## config.mk

```make
export PLATFORM = asap7
export DESIGN_NAME = serial_adder_ctrl
export DESIGN_NICKNAME = d
export VERILOG_FILES = /design/src/rtl/serial_adder_ctrl.sv
export SDC_FILE = /design/constraint.sdc
export NUM_CORES = 1
export LEC_CHECK = 0
export ABC_CLOCK_PERIOD_IN_PS = 331
export BUFFER_PORTS_ARGS = -buffer_cell BUFx2_ASAP7_75t_R
export CAP_MARGIN = 20
export CORE_ASPECT_RATIO = 1.4
export CORE_UTILIZATION = 45
export CORNER = TC
export DETAILED_ROUTE_END_ITERATION = 16
export PLACE_DENSITY = 0.67
export SYNTH_ARGS = -nofsm -noshare
export SYNTH_HDL_FRONTEND = slang
export SYNTH_SLANG_ARGS = --single-unit
```

## constraint.sdc

```tcl
# times in ps, capacitances in fF
create_clock -name clk -period 331 [get_ports clk]
set_clock_uncertainty 20 [all_clocks]
set_input_delay 99.3 -clock clk [delete_from_list [all_inputs] [get_ports clk]]
set_output_delay 99.3 -clock clk [all_outputs]
set_load 2 [all_outputs]
```

## src/rtl/serial_adder_ctrl.sv

```systemverilog
// Bit-serial adder sequencer: one full_adder reused LSB-first across WIDTH clocks.
// Optional subtract mode is enabled by defining SERIAL_ADDER_SUB_EN (adds the sub port).

module full_adder (
  input  logic a,
  input  logic b,
  input  logic ci,
  output logic s,
  output logic co
);
  assign s  = a ^ b ^ ci;
  assign co = (a & b) | (ci & (a ^ b));
endmodule

module serial_adder_ctrl #(
  parameter int unsigned WIDTH = 8
) (
  input  logic             clk,
  input  logic             reset,
  input  logic             in_valid,
  output logic             in_ready,
  input  logic [WIDTH-1:0] a,
  input  logic [WIDTH-1:0] b,
  input  logic             c_in,
`ifdef SERIAL_ADDER_SUB_EN
  input  logic             sub,
`endif
  output logic             out_valid,
  input  logic             out_ready,
  output logic [WIDTH-1:0] sum,
  output logic             carry,
  output logic             busy
);

  localparam int unsigned CW = (WIDTH > 2) ? $clog2(WIDTH) : 1;

  typedef enum logic [1:0] {IDLE, SHIFT, DONE} state_t;

  state_t           state;
  logic [WIDTH-1:0] a_sr;
  logic [WIDTH-1:0] b_sr;
  logic [WIDTH-1:0] sum_sr;
  logic             cf;
  logic [CW-1:0]    cnt;

  logic             fa_s;
  logic             fa_co;
  logic [WIDTH-1:0] b_load;
  logic             c_load;
  logic [WIDTH-1:0] sum_nxt;

  full_adder u_fa (
    .a  (a_sr[0]),
    .b  (b_sr[0]),
    .ci (cf),
    .s  (fa_s),
    .co (fa_co)
  );

  // Subtraction is a + ~b + 1; carry out of 1 then means no borrow.
`ifdef SERIAL_ADDER_SUB_EN
  assign b_load = sub ? ~b : b;
  assign c_load = sub ? 1'b1 : c_in;
`else
  assign b_load = b;
  assign c_load = c_in;
`endif

  // New sum bit enters at the MSB; the whole register shifts right.
  assign sum_nxt = WIDTH'({fa_s, sum_sr} >> 1);

  always_ff @(posedge clk) begin
    if (reset) begin
      state     <= IDLE;
      in_ready  <= 1'b1;
      out_valid <= 1'b0;
      busy      <= 1'b0;
      sum       <= '0;
      carry     <= 1'b0;
      cnt       <= '0;
      a_sr      <= '0;
      b_sr      <= '0;
      sum_sr    <= '0;
      cf        <= 1'b0;
    end else begin
      case (state)
        IDLE: begin
          if (in_valid && in_ready) begin
            a_sr     <= a;
            b_sr     <= b_load;
            cf       <= c_load;
            sum_sr   <= '0;
            cnt      <= '0;
            state    <= SHIFT;
            in_ready <= 1'b0;
            busy     <= 1'b1;
          end
        end
        SHIFT: begin
          a_sr   <= a_sr >> 1;
          b_sr   <= b_sr >> 1;
          sum_sr <= sum_nxt;
          cf     <= fa_co;
          // Counter holds on the last bit so it never wraps naturally.
          if (cnt == CW'(WIDTH - 1)) begin
            state     <= DONE;
            busy      <= 1'b0;
            out_valid <= 1'b1;
            sum       <= sum_nxt;
            carry     <= fa_co;
          end else begin
            cnt <= cnt + CW'(1);
          end
        end
        DONE: begin
          if (out_valid && out_ready) begin
            state     <= IDLE;
            out_valid <= 1'b0;
            in_ready  <= 1'b1;
          end
        end
        default: begin
          state     <= IDLE;
          in_ready  <= 1'b1;
          out_valid <= 1'b0;
          busy      <= 1'b0;
        end
      endcase
    end
  end

endmodule

```

# After elaboration in Yosys (flattened, before gate mapping)
# Cells that the tools add are included.
totals:
  elab_cells: 62
  ff_bits: 42
  in_bits: 21
classes:
  bitwise: 8
  mux: 24
  add_sub_neg: 1
  n_eq_ne: 7
  n_reduce_logical: 11
ops:
  columns: ["cell", "count"]
  rows:
  - ["one-hot mux 8 bit (2 select lines)", 3]
  - ["two-way mux 8 bit", 3]
  - ["AND reduction 3 bit", 5]
  - ["one-hot mux 1 bit (3 select lines)", 3]
  - ["inequality test 2 bit (second input constant)", 4]
  - ["two-way mux 1 bit", 7]
  - ["two-way mux 2 bit", 3]
  - ["two-way mux 3 bit", 2]
  - ["one-hot mux 2 bit (3 select lines)", 1]
  - ["one-hot mux 3 bit (2 select lines)", 1]
  - ["AND reduction 2 bit", 2]
  - ["adder 3 x 1 -> 3 bit (second input constant)", 1]
  - ["equality test 3 bit (second input constant)", 1]
  - ["inverter 1 bit", 3]
  - ["bitwise AND 1 bit", 2]
  - ["equality test 2 x 1 -> 1 bit (second input constant)", 1]
  - ["equality test 2 bit (second input constant)", 1]
  - ["logical AND 1 bit", 2]
  - ["logical NOT 2 bit", 1]
  - ["one-hot mux 1 bit (2 select lines)", 1]
  - ["nonzero test 2 bit", 1]
  - ["bitwise XOR 1 bit", 2]
  - ["bitwise OR 1 bit", 1]

# Depth between registers and ports, before layout
# Gate-level depths: netlist of run 1.
depth:
  word_depth: 4
  mapped_depth: 6
  depth_no_buf: 5

# Hierarchy
# Synthesis of run 1 repeated with hierarchy kept, for this count alone.
unflattened:
  hier_cells: 224
  hier_area_um2: 27.833
by_module_without_submodules:
  columns: ["module", "instances", "seq_area_each_um2", "cells_per_inst", "area_per_inst_um2"]
  rows:
  - ["serial_adder_ctrl", 1, 11.956, 221, 27.483]
  - ["full_adder", 1, 0.000, 3, 0.350]

# Least setup slack after synthesis of run 1
# Ideal clock, no wire load.
synth_timing:
  kind: "input -> register"
  startpoint: "in reset"
  endpoint: "reg state[0]"
  path_buffers: 2
  cell_stages: 4
  arrival_ps: 225.7
  setup_ps: 20.2
  required_time_ps: 290.8
  path_slack_ps: 65.1
  cell_sequence: "BUFx2 > INVx1 > BUFx2 > AND3x2"
synth_rtl:
  columns: ["item", "line_no", "text"]
  rows:
  - ["from (decl)", "19", "input logic reset,"]
  - ["to (signal assigned)", "74", "state <= IDLE;"]
  - ["to (signal assigned)", "94", "state <= SHIFT;"]
  - ["to (signal assigned)", "106", "state <= DONE;"]
  - ["to (decl)", "39", "state_t state;"]
# No word-level cell between the ends.

# Final worst setup path of run 1
layout_timing:
  startpoint: "reg in_ready"
  endpoint: "out in_ready"
layout_rtl:
  columns: ["item", "line_no", "text"]
  rows:
  - ["from (decl)", "21", "output logic in_ready,"]
  - ["from (signal assigned)", "75", "in_ready <= 1'b1;"]
  - ["from (signal assigned)", "95", "in_ready <= 1'b0;"]
  - ["from (signal assigned)", "119", "in_ready <= 1'b1;"]
# No word-level cell between the ends.

==> results.cfg, run 1 <==
[outcome]
status = completed

[global_route]
grt_pass1_vias = 1950
grt_max_degree = 28
grt_pass1_wl_um = 831
grt_remaining_overflow = 0
grt_use_total = 0.0639

[timing]
fin_crit_sh = 0.847
timing.fmax_mhz = 3570
timing.setup.tns_ps = 0
hold_viol = 0
setup_viol = 0
hold_slack_ps = 44.0
slew_violations = 0
fin_crit_ps = 280
grt_setup_unrepaired = no
max_slew_margin = 0.616
tightest_slew_ps = 123

[power]
ir_worst_vdd_mv = 2.21
swShare = 0.281
seq_power_share = 0.560
p_leak_nw = 25.7
power_density_nw_per_um2 = 8980
clkPwrFrac = 0.236
internal-power_mw = 0.210
combPwrFrac = 0.205
p_switching_mw = 0.0819

[final_layout]
final_common_cell = DFFHQNx1
final_area_um2 = 32.5
layout_common_cells = 41 x DFFHQNx1, 38 x INVx1, 38 x BUFx2
num-nets-final = 274
diodes = 0
drive_above_1_share = 0.298
fillers = 334
areaGrowthSynthToFinish_pct = 14.4

[route]
drt-initial-drc-count = 65
drc = 0
route.m4.wl_um = 29
drtPass1Iterations = 3
antenna_left = 0
vias_per_cell = 6.15
wl_per_cell_um = 1.53
vias = 1968
wl_m3_um = 252
wl_um = 490
m2Wirelength_um = 189

[floorplan]
die_h_um = 11.4
die_area_um2 = 99.3
start_util = 0.466
core-area_um2 = 61.0
num_rows = 34
die_w_um = 8.71
ioPinCount = 33

[placed_design]
io_buffers = 32
placed_area_um2 = 31.9
place.gp.congestion = 0.501
dp_hpwl_um = 344

[critical_path]
cp.arrival_ps = 161
critical_path_class = flop to primary output
start_kind = flop
cp-end-kind = primary output
required_ps = 212
cp_max_fo = 4

[clock_tree]
clk_pin_slew_ps = 36
clock_path_buffers = 2
ctsHoldBuffers = 0
cts_buffers = 5
clk_latency_ps = 53
cts_tree = built
root_buffer = BUFx2
postCtsSetupBuffers = 0
cts_resized = 0
cts.sinks = 41
htreeDepth = 2

[run]
cap_violations = 0

[synthesis]
syn-mean-instance-area_um2 = 0.127
ys_ff_latch = 41
synth_cell_type_count = 25
syn_area_um2 = 28.4
yosysWarnings = 1
syn_inst = 223
synth_sequential_area_ratio = 0.421
synth_fp_nets = 245

[hold_path]
min_path_type = primary input to flop
-- cell type report --
class,count,area [um2],share of cell area
sequential,41,12.0,0.368
tap,68,1.98,0.0610
multi-input combinational,127,13.4,0.412
clock buffer,7,0.554,0.0170
inverter,41,1.87,0.0574
timing repair buffer,36,2.74,0.0843
-- metal layers --
metal,vias up,track usage,share of wire
M1,814,-,-
M2,1064,0.131,0.39
M3,71,0.134,0.51
M4,19,0.0234,0.059
M5,0,0.0227,0.037
M6,0,0,0
M7,-,0,0
-- cell families after synthesis --
kind of cell / count (synthesis) / share of synthesized area
adders and majority gates: 1 / 0.00719
DFF: 41 / 0.421
buffers and inverters: 55 / 0.107
AOI/OAI and AO/OA: 60 / 0.257
and+or+nand+nor: 66 / 0.207
-- critical path, stage by stage (launching register included) --
cell	delay, ps
DFFHQNx1	66
INVx2	18
BUFx2	24
-- registers in the layout, indices dropped and copies added, names as in the netlist --
| register | cells |
|---|---|
| a_sr | 8 |
| b_sr | 8 |
| sum | 8 |
| sum_sr | 7 |
| cnt | 3 |
| state | 2 |
| busy | 1 |
| carry | 1 |
| cf | 1 |
| in_ready | 1 |
| out_valid | 1 |
-- power groups by stage --
stage / Sequential (mW) / Combinational [mW] / Clock (mW)
detailed placement: 0.170 / 0.0601 / 0
global route: 0.164 / 0.0632 / 0.0736
CTS: 0.163 / 0.0602 / 0.0698
floorplan: 0.169 / 0.0513 / 0
global placement: 0.170 / 0.0598 / 0
finish: 0.163 / 0.0597 / 0.0687
-- worst paths after layout --
| check | from | end | slack [ps] | depth (start not counted) |
|---|---|---|---|---|
| min reg2reg | sum_sr[1]$_SDFFE_PP0P_ | sum_sr[1]$_SDFFE_PP0P_ | 46 | 2 |
| min | b[7] | b_sr[7]$_SDFFE_PP0P_ | 44 | 2 |
| max | in_ready$_SDFFE_PP1P_ | in_ready | 51 | 2 |
| max reg2reg | state[1]$_SDFFE_PP0P_ | sum[6]$_SDFFE_PP0P_ | 52 | 4 |
-- synth_stat cells --
cell type,instances,area (um2)
AND3x2,1,0.102
INVx4,1,0.0875
BUFx3,3,0.262
OA21x2,17,1.74
INVx1,38,1.66
DFFHQNx1,41,12.0
OR3x1,18,1.57
OAI21x1,1,0.117
AOI211x1,15,2.62
NOR2x2,1,0.146
AO21x1,12,1.05
INVx2,2,0.117
OR3x2,1,0.102
BUFx2,9,0.656
FAx1,1,0.204
AND3x1,21,1.84
BUFx6f,1,0.146
OA211x2,4,0.467
NAND2x1,5,0.437
AO221x1,1,0.146
AND2x2,5,0.437
NOR2x1,12,1.05
BUFx4f,1,0.117
AND4x1,2,0.204
AO32x1,10,1.17
-- per-stage QoR --
step / utilization / std cells / setup WS [ps] / total power, mW
after CTS: 0.533 / 320 / 49.1 / 0.293
after floorplan: - / 223 / 65.1 / 0.220
after detailed placement: 0.524 / 313 / 44.5 / 0.230
final: 0.533 / 320 / 50.7 / 0.292
after global routing: 0.533 / 320 / 40.6 / 0.301
after global placement: 0.524 / 313 / 46.4 / 0.230
No activity file was read; power rests on OpenSTA's default activity.
==> inputs of run 2 (changes only) <==
--- a/config.mk
+++ b/config.mk
@@ -5,14 +5,15 @@
 export SDC_FILE = /design/constraint.sdc
 export NUM_CORES = 1
 export LEC_CHECK = 0
-export ABC_CLOCK_PERIOD_IN_PS = 331
+export ABC_AREA = 1
+export ABC_CLOCK_PERIOD_IN_PS = 270
 export BUFFER_PORTS_ARGS = -buffer_cell BUFx2_ASAP7_75t_R
 export CAP_MARGIN = 20
 export CORE_ASPECT_RATIO = 1.4
 export CORE_UTILIZATION = 45
 export CORNER = TC
 export DETAILED_ROUTE_END_ITERATION = 16
-export PLACE_DENSITY = 0.67
+export PLACE_DENSITY = 0.66
 export SYNTH_ARGS = -nofsm -noshare
 export SYNTH_HDL_FRONTEND = slang
 export SYNTH_SLANG_ARGS = --single-unit
==> constraint.sdc (replaced) <==
# times in ps, capacitances in fF
create_clock -name clk -period 270 [get_ports clk]
set_clock_uncertainty 20 [all_clocks]
set_input_delay 81 -clock clk [delete_from_list [all_inputs] [get_ports clk]]
set_output_delay 81 -clock clk [all_outputs]
set_load 2 [all_outputs]
==> run 2 against run 1 <==
  * Critical path depth unchanged
  * Count of clock-buffer cells in the layout grew 1
  * Sequential power is 24% higher
  * Combinational power rose by 47%
  * Worst hold slack got worse by 7.8 ps
  * Non-clock buffer count up 9
  * Clock power is 110% higher
  * Via count fell by 0.10%
  * Global-route usage is 0.25 points lower
  * Total power rose by 50%
  * Largest cell class unchanged
==> results.cfg, run 2 <==
[power]
internal-power_mw = 0.315
clkPwrFrac = 0.337
p_leak_nw = 30.0
p_switching_mw = 0.122
swShare = 0.280
ir_worst_vdd_mv = 4.75
p_total_mw = 0.437
power_density_nw_per_um2 = 11800
combPwrFrac = 0.201
seq_power_share = 0.462

[synthesis]
synth_area_leaders = DFFHQNx1 38%, NAND2x1 12%, OAI21x1 11%, NOR2x1 11%, AOI21x1 8.6%
syn_area_um2 = 31.3
syn-mean-instance-area_um2 = 0.122
synth_cell_type_count = 20
ys_ff_latch = 41
yosysMostFrequentCell = NAND2x1
synth_top_area_share = 0.382
synth_fp_nets = 278
yosysWarnings = 1
synthFlopType = DFFHQNx1
ys_async_sr_fraction = 0
synth.largest_area_cell = DFFHQNx1
synth_sequential_area_ratio = 0.382
synth_common_cells = 43 x NAND2x1, 41 x DFFHQNx1, 38 x NOR2x1, 33 x INVx1, 30 x OAI21x1
syn_inst = 256

[clock_tree]
clk_pin_slew_ps = 41
cts.sinks = 41
cts_tree = built
root_buffer = BUFx2
clock_path_buffers = 2
clk_latency_ps = 55
cts_buffers = 5
htreeDepth = 2

[hold_path]
min_path_type = primary input to flop
hold_path_startpoint = b[7]
whs_endpoint = b_sr[7]$_SDFFE_PP0P_
whs_path_depth = 4

[critical_path]
start_kind = flop
crit_path_max_incr_delay_ps = 64
r2r_end = b_sr[0]$_SDFFE_PP0P_
cp_max_fo = 2
worst_r2r_startpoint = state[0]$_SDFFE_PP0P_
critical_path_class = flop to primary output
path_cells = INVx2 -> BUFx2
crit_family = flip-flops
cp-end-kind = primary output
rrSetupSlack_ps = 23
required_ps = 169
cp_slowest_cell = DFFHQNx1
critical_path_buf_inv_count = 2
rr_worst_depth = 7
cp.arrival_ps = 159

[timing]
max_slew_margin = 0.788
hold_viol = 0
fin_crit_ps = 259
timing.fmax_mhz = 3850
fin_ws_ps = 10.5
setup_viol = 0
fin_crit_sh = 0.961
slew_violations = 0
tightest_slew_ps = 67.9
grt_setup_unrepaired = no
timing.setup.tns_ps = 0

[outcome]
status = completed

[final_layout]
diodes = 0
fin_cells = 366
num-nets-final = 315
final_util = 0.542
final_common_cell = NAND2x1
reg_top3 = a_sr x8, b_sr x8, sum x8
layout_common_cells = 43 x NAND2x1, 41 x DFFHQNx1, 38 x NOR2x1
areaGrowthSynthToFinish_pct = 18.1
drive_above_1_share = 0.214

[global_route]
grt_pass1_vias = 2047
grt_use_total = 0.0615
grt_remaining_overflow = 0
grt_pass1_wl_um = 840
grt_max_degree = 22

[placed_design]
place.gp.congestion = 0.499
dp_cells = 357
dp_slack_ps = 12.4
io_buffers = 32
dp_hpwl_um = 364

[floorplan]
start_util = 0.459
die_h_um = 11.9
die_area_um2 = 107
num_rows = 36
core-area_um2 = 68.2
die_w_um = 9.05
ioPinCount = 33

[route]
route.m4.wl_um = 34
wl_um = 469
drc = 0
m2Wirelength_um = 170
antenna_left = 0
vias_per_cell = 5.37
vias = 1966
drt-initial-drc-count = 41
drtPass1Iterations = 3
wl_per_cell_um = 1.28
wl_m3_um = 246

[run]
cap_violations = 0
[run 2: worst max-delay path by stage]
stage                               start             endpoint  cells past startpoint
floorplan                        in_valid  cnt[0]$_SDFFE_PP0P_                      6
global placement                 in_valid  cnt[0]$_SDFFE_PP0P_                      7
detailed placement               in_valid  cnt[0]$_SDFFE_PP0P_                      7
CTS                 in_ready$_SDFFE_PP1P_             in_ready                      2
global route        in_ready$_SDFFE_PP1P_             in_ready                      2
finish              in_ready$_SDFFE_PP1P_             in_ready                      2
[run 2: cell type report]
cell class | count | area (um2)
flip-flops and latches | 41 | 12.0
multi-input cells | 164 | 16.2
well taps | 72 | 2.10
repair buffers | 45 | 3.82
fillers | 370 | 31.2
clock buffers | 8 | 1.21
inverters | 36 | 1.66
[run 2: metrics by stage]
step	area (um2)	hold slack, ps
floorplan	31.3	44.4
global placement	35.7	42.6
detailed placement	35.7	43.4
CTS	37.0	34.7
global route	37.0	33.2
finish	37.0	36.2
[run 2: logic make-up after synthesis]
kind of cell    synth area share
compound gates             0.248
xor+xnor                 0.00512
fa+ha+maj                0.00652
buf+inv                   0.0996
flops                      0.382
simple gates               0.259
[run 2: metal layers]
layer,up-vias,share of wire,global-route usage
M1,867,-,-
M2,1021,0.36,0.120
M3,61,0.52,0.132
M4,17,0.072,0.0266
M5,0,0.036,0.0204
M6,0,0,0
M7,-,0,0
[run 2: power by group through the flow]
| stage | clock (mW) | combinational [mW] | sequential [mW] |
|---|---|---|---|
| 6_report | 0.147 | 0.0878 | 0.202 |
| 3_3_place_gp | 0 | 0.0868 | 0.210 |
| 2_1_floorplan | 0 | 0.0740 | 0.209 |
| 3_5_place_dp | 0 | 0.0872 | 0.211 |
| 4_1_cts | 0.149 | 0.0887 | 0.202 |
| 5_1_grt | 0.154 | 0.0933 | 0.203 |
[run 2: what timing repair did]
action	CTS	global route
hold buffers	0	0
cloned	0	0
setup endpoints to repair	1	1
resized for setup	0	1
setup buffers	1	0
[run 2: worst min-delay path, cell delays in order]
cell and delay [ps]:
BUFx2 15, INVx1 7, OR4x1 17, AOI21x1 9
==> inputs of run 3 (changes only) <==
--- a/config.mk
+++ b/config.mk
@@ -16,4 +16,6 @@
 export PLACE_DENSITY = 0.66
 export SYNTH_ARGS = -nofsm -noshare
 export SYNTH_HDL_FRONTEND = slang
+export SYNTH_HIERARCHICAL = 1
+export SYNTH_MINIMUM_KEEP_SIZE = 0
 export SYNTH_SLANG_ARGS = --single-unit
==> run 3 against run 2 <==
  * Via count decreased by 0.97%
  * Wire length down 1.1%
  * Non-clock buffer count shrank 2
  * Clock power is 42% lower
  * Sequential share of layout area up 0.94 points
  * Global-route usage down 0.23 points
  * Synthesized cell count shrank 2.3%
  * Synthesized area is 0.33% higher
==> results.cfg, run 3 <==
[outcome]
status = completed

[global_route]
grt_remaining_overflow = 0
grt_pass1_vias = 2006
m3_usage = 0.120
grt_most_used_layer = M3
grt_max_degree = 29
m2_usage = 0.119
grt_use_total = 0.0592
grt_pass1_wl_um = 807
use_m4 = 0.0245

[route]
vias = 1947
vias_per_cell = 5.42
antenna_left = 0
drt-initial-drc-count = 19
wl_um = 464
drtPass1Iterations = 2
drc = 0
wl_per_cell_um = 1.29

[synthesis]
yosys.area_share.simple = 0.267
synth_comb_area_leader = simple AND/OR/NAND/NOR gates
synth_compound_area_frac = 0.232
yosysWarnings = 33
syn_inst = 250
synthFlopType = DFFHQNx1
ys_async_sr_fraction = 0
synth_fp_nets = 272
yosysMostFrequentCell = NAND2x1
synth_fa_ha_area_frac = 0.00650
synth.largest_area_cell = DFFHQNx1
ys_ff_latch = 41
synth_area_leaders = DFFHQNx1 38%, NAND2x1 13%, OAI21x1 10%, NOR2x1 9.2%, AOI21x1 7.8%
syn-mean-instance-area_um2 = 0.126
synth_top_area_share = 0.381
synth_sequential_area_ratio = 0.381
syn_area_um2 = 31.4
synth_cell_type_count = 21
synth_xor_area_frac = 0.00510
synth_common_cells = 46 x NAND2x1, 41 x DFFHQNx1, 33 x NOR2x1, 32 x INVx1, 27 x OAI21x1

[placed_design]
dp_cells = 351
dp_hpwl_um = 351
place.gp.congestion = 0.500
placed_area_um2 = 35.3
io_buffers = 32

[clock_tree]
clk_pin_slew_ps = 35
htreeDepth = 2
ctsHoldBuffers = 0
cts.sinks = 41
clk_latency_ps = 54
clock_path_buffers = 2
cts_buffers = 5
root_buffer = BUFx2
cts_tree = built

[critical_path]
required_ps = 292
crit_family = flip-flops
cp.arrival_ps = 279
cp_max_fo = 28
cp-end-kind = flop
cpMostUsedCell = NOR2x1
path_cells = INVx3 -> NAND2x2 -> BUFx6f -> NAND2x1 -> OAI21x1 -> NOR2x1 -> NOR2x1
critical_path_class = flop to flop
critical_path_buf_inv_count = 2
cp_slowest_cell = DFFHQNx1
crit_path_max_incr_delay_ps = 74
start_kind = flop

[run]
cap_violations = 0

[timing]
grt_setup_unrepaired = no
max_slew_margin = 0.776
fin_crit_sh = 0.952
fin_crit_ps = 257
hold_viol = 0
tightest_slew_ps = 71.8
setup_viol = 0
timing.fmax_mhz = 3890
slew_violations = 0
timing.setup.tns_ps = 0

[floorplan]
die_area_um2 = 108
num_rows = 36
ioPinCount = 33
die_w_um = 9.06
start_util = 0.460
die_h_um = 11.9
core-area_um2 = 68.2

[final_layout]
fillers = 400
seqCellArea_um2 = 12.0
layout_common_cells = 46 x NAND2x1, 41 x DFFHQNx1, 38 x BUFx2
fin_cells = 359
diodes = 0
final_common_cell = NAND2x1
areaGrowthSynthToFinish_pct = 14.4
num-nets-final = 309
drive_above_1_share = 0.230
final_area_um2 = 35.9
reg_top3 = a_sr x8, b_sr x8, sum x8
multi_input_area_um2 = 16.1

[hold_path]
min_path_type = primary input to flop

[power]
ir_worst_vdd_mv = 2.69
p_total_mw = 0.380
power_density_nw_per_um2 = 10600
p_leak_nw = 28.5
run 3: path summary, 6_finish.rpt:
| path | depth (start not counted) | slack (ps) | endpoint | startpoint |
|---|---|---|---|---|
| setup / recovery | 7 | 13 | a_sr[4]$_SDFFE_PP0P_ | state[0]$_SDFFE_PP0P_ |
| hold / removal | 3 | 31 | a_sr[7]$_SDFFE_PP0P_ | a[7] |
| hold reg to reg | 1 | 32 | cnt[2]$_SDFFE_PP0P_ | cnt[2]$_SDFFE_PP0P_ |
| setup reg to reg | 7 | 13 | a_sr[4]$_SDFFE_PP0P_ | state[0]$_SDFFE_PP0P_ |
run 3: power breakdown:
| group | switching [mW] | internal [mW] |
|---|---|---|
| clock | 0.0560 | 0.0293 |
| combinational | 0.0564 | 0.0351 |
| sequential | 0.00831 | 0.194 |
run 3: worst reg2reg max path, stage by stage, from the launching register on:
cell and delay (ps):
DFFHQNx1 74, INVx3 19, NAND2x2 24, BUFx6f 37, NAND2x1 33, OAI21x1 12, NOR2x1 14, NOR2x1 12
run 3: timing repair:
action                     CTS  global route
setup endpoints to repair    1             0
resized for setup            0             0
setup buffers                1             0
run 3: logic make-up (layout without fill, tap and decap cells):
| group | count (synthesis) | count (layout) |
|---|---|---|
| xor+xnor | 1 | 1 |
| simple gates | 91 | 91 |
| buf+inv | 49 | 86 |
| flops | 41 | 41 |
| fa+ha+maj | 1 | 1 |
| compound gates | 67 | 67 |
run 3: metrics by stage:
step                hold WS [ps]  worst slack (ps)   util
floorplan                   31.5              26.3      -
global placement            32.7              12.0  0.517
detailed placement          33.3              9.89  0.517
CTS                         30.1              10.7  0.527
global route                26.4              2.94  0.527
finish                      31.5              13.0  0.527
run 3: layout make-up:
type | count | area share
multi-input cells | 160 | 0.447
flip-flops and latches | 41 | 0.333
repair buffers | 43 | 0.0998
well taps | 72 | 0.0584
inverters | 36 | 0.0471
clock buffers | 7 | 0.0154
run 3: metal layers:
metal  routed length [um]  part of all wire
M7                      0                 0
M6                      0                 0
M2                    182              0.39
M4                     32             0.069
M5                     24             0.052
M3                    225              0.48
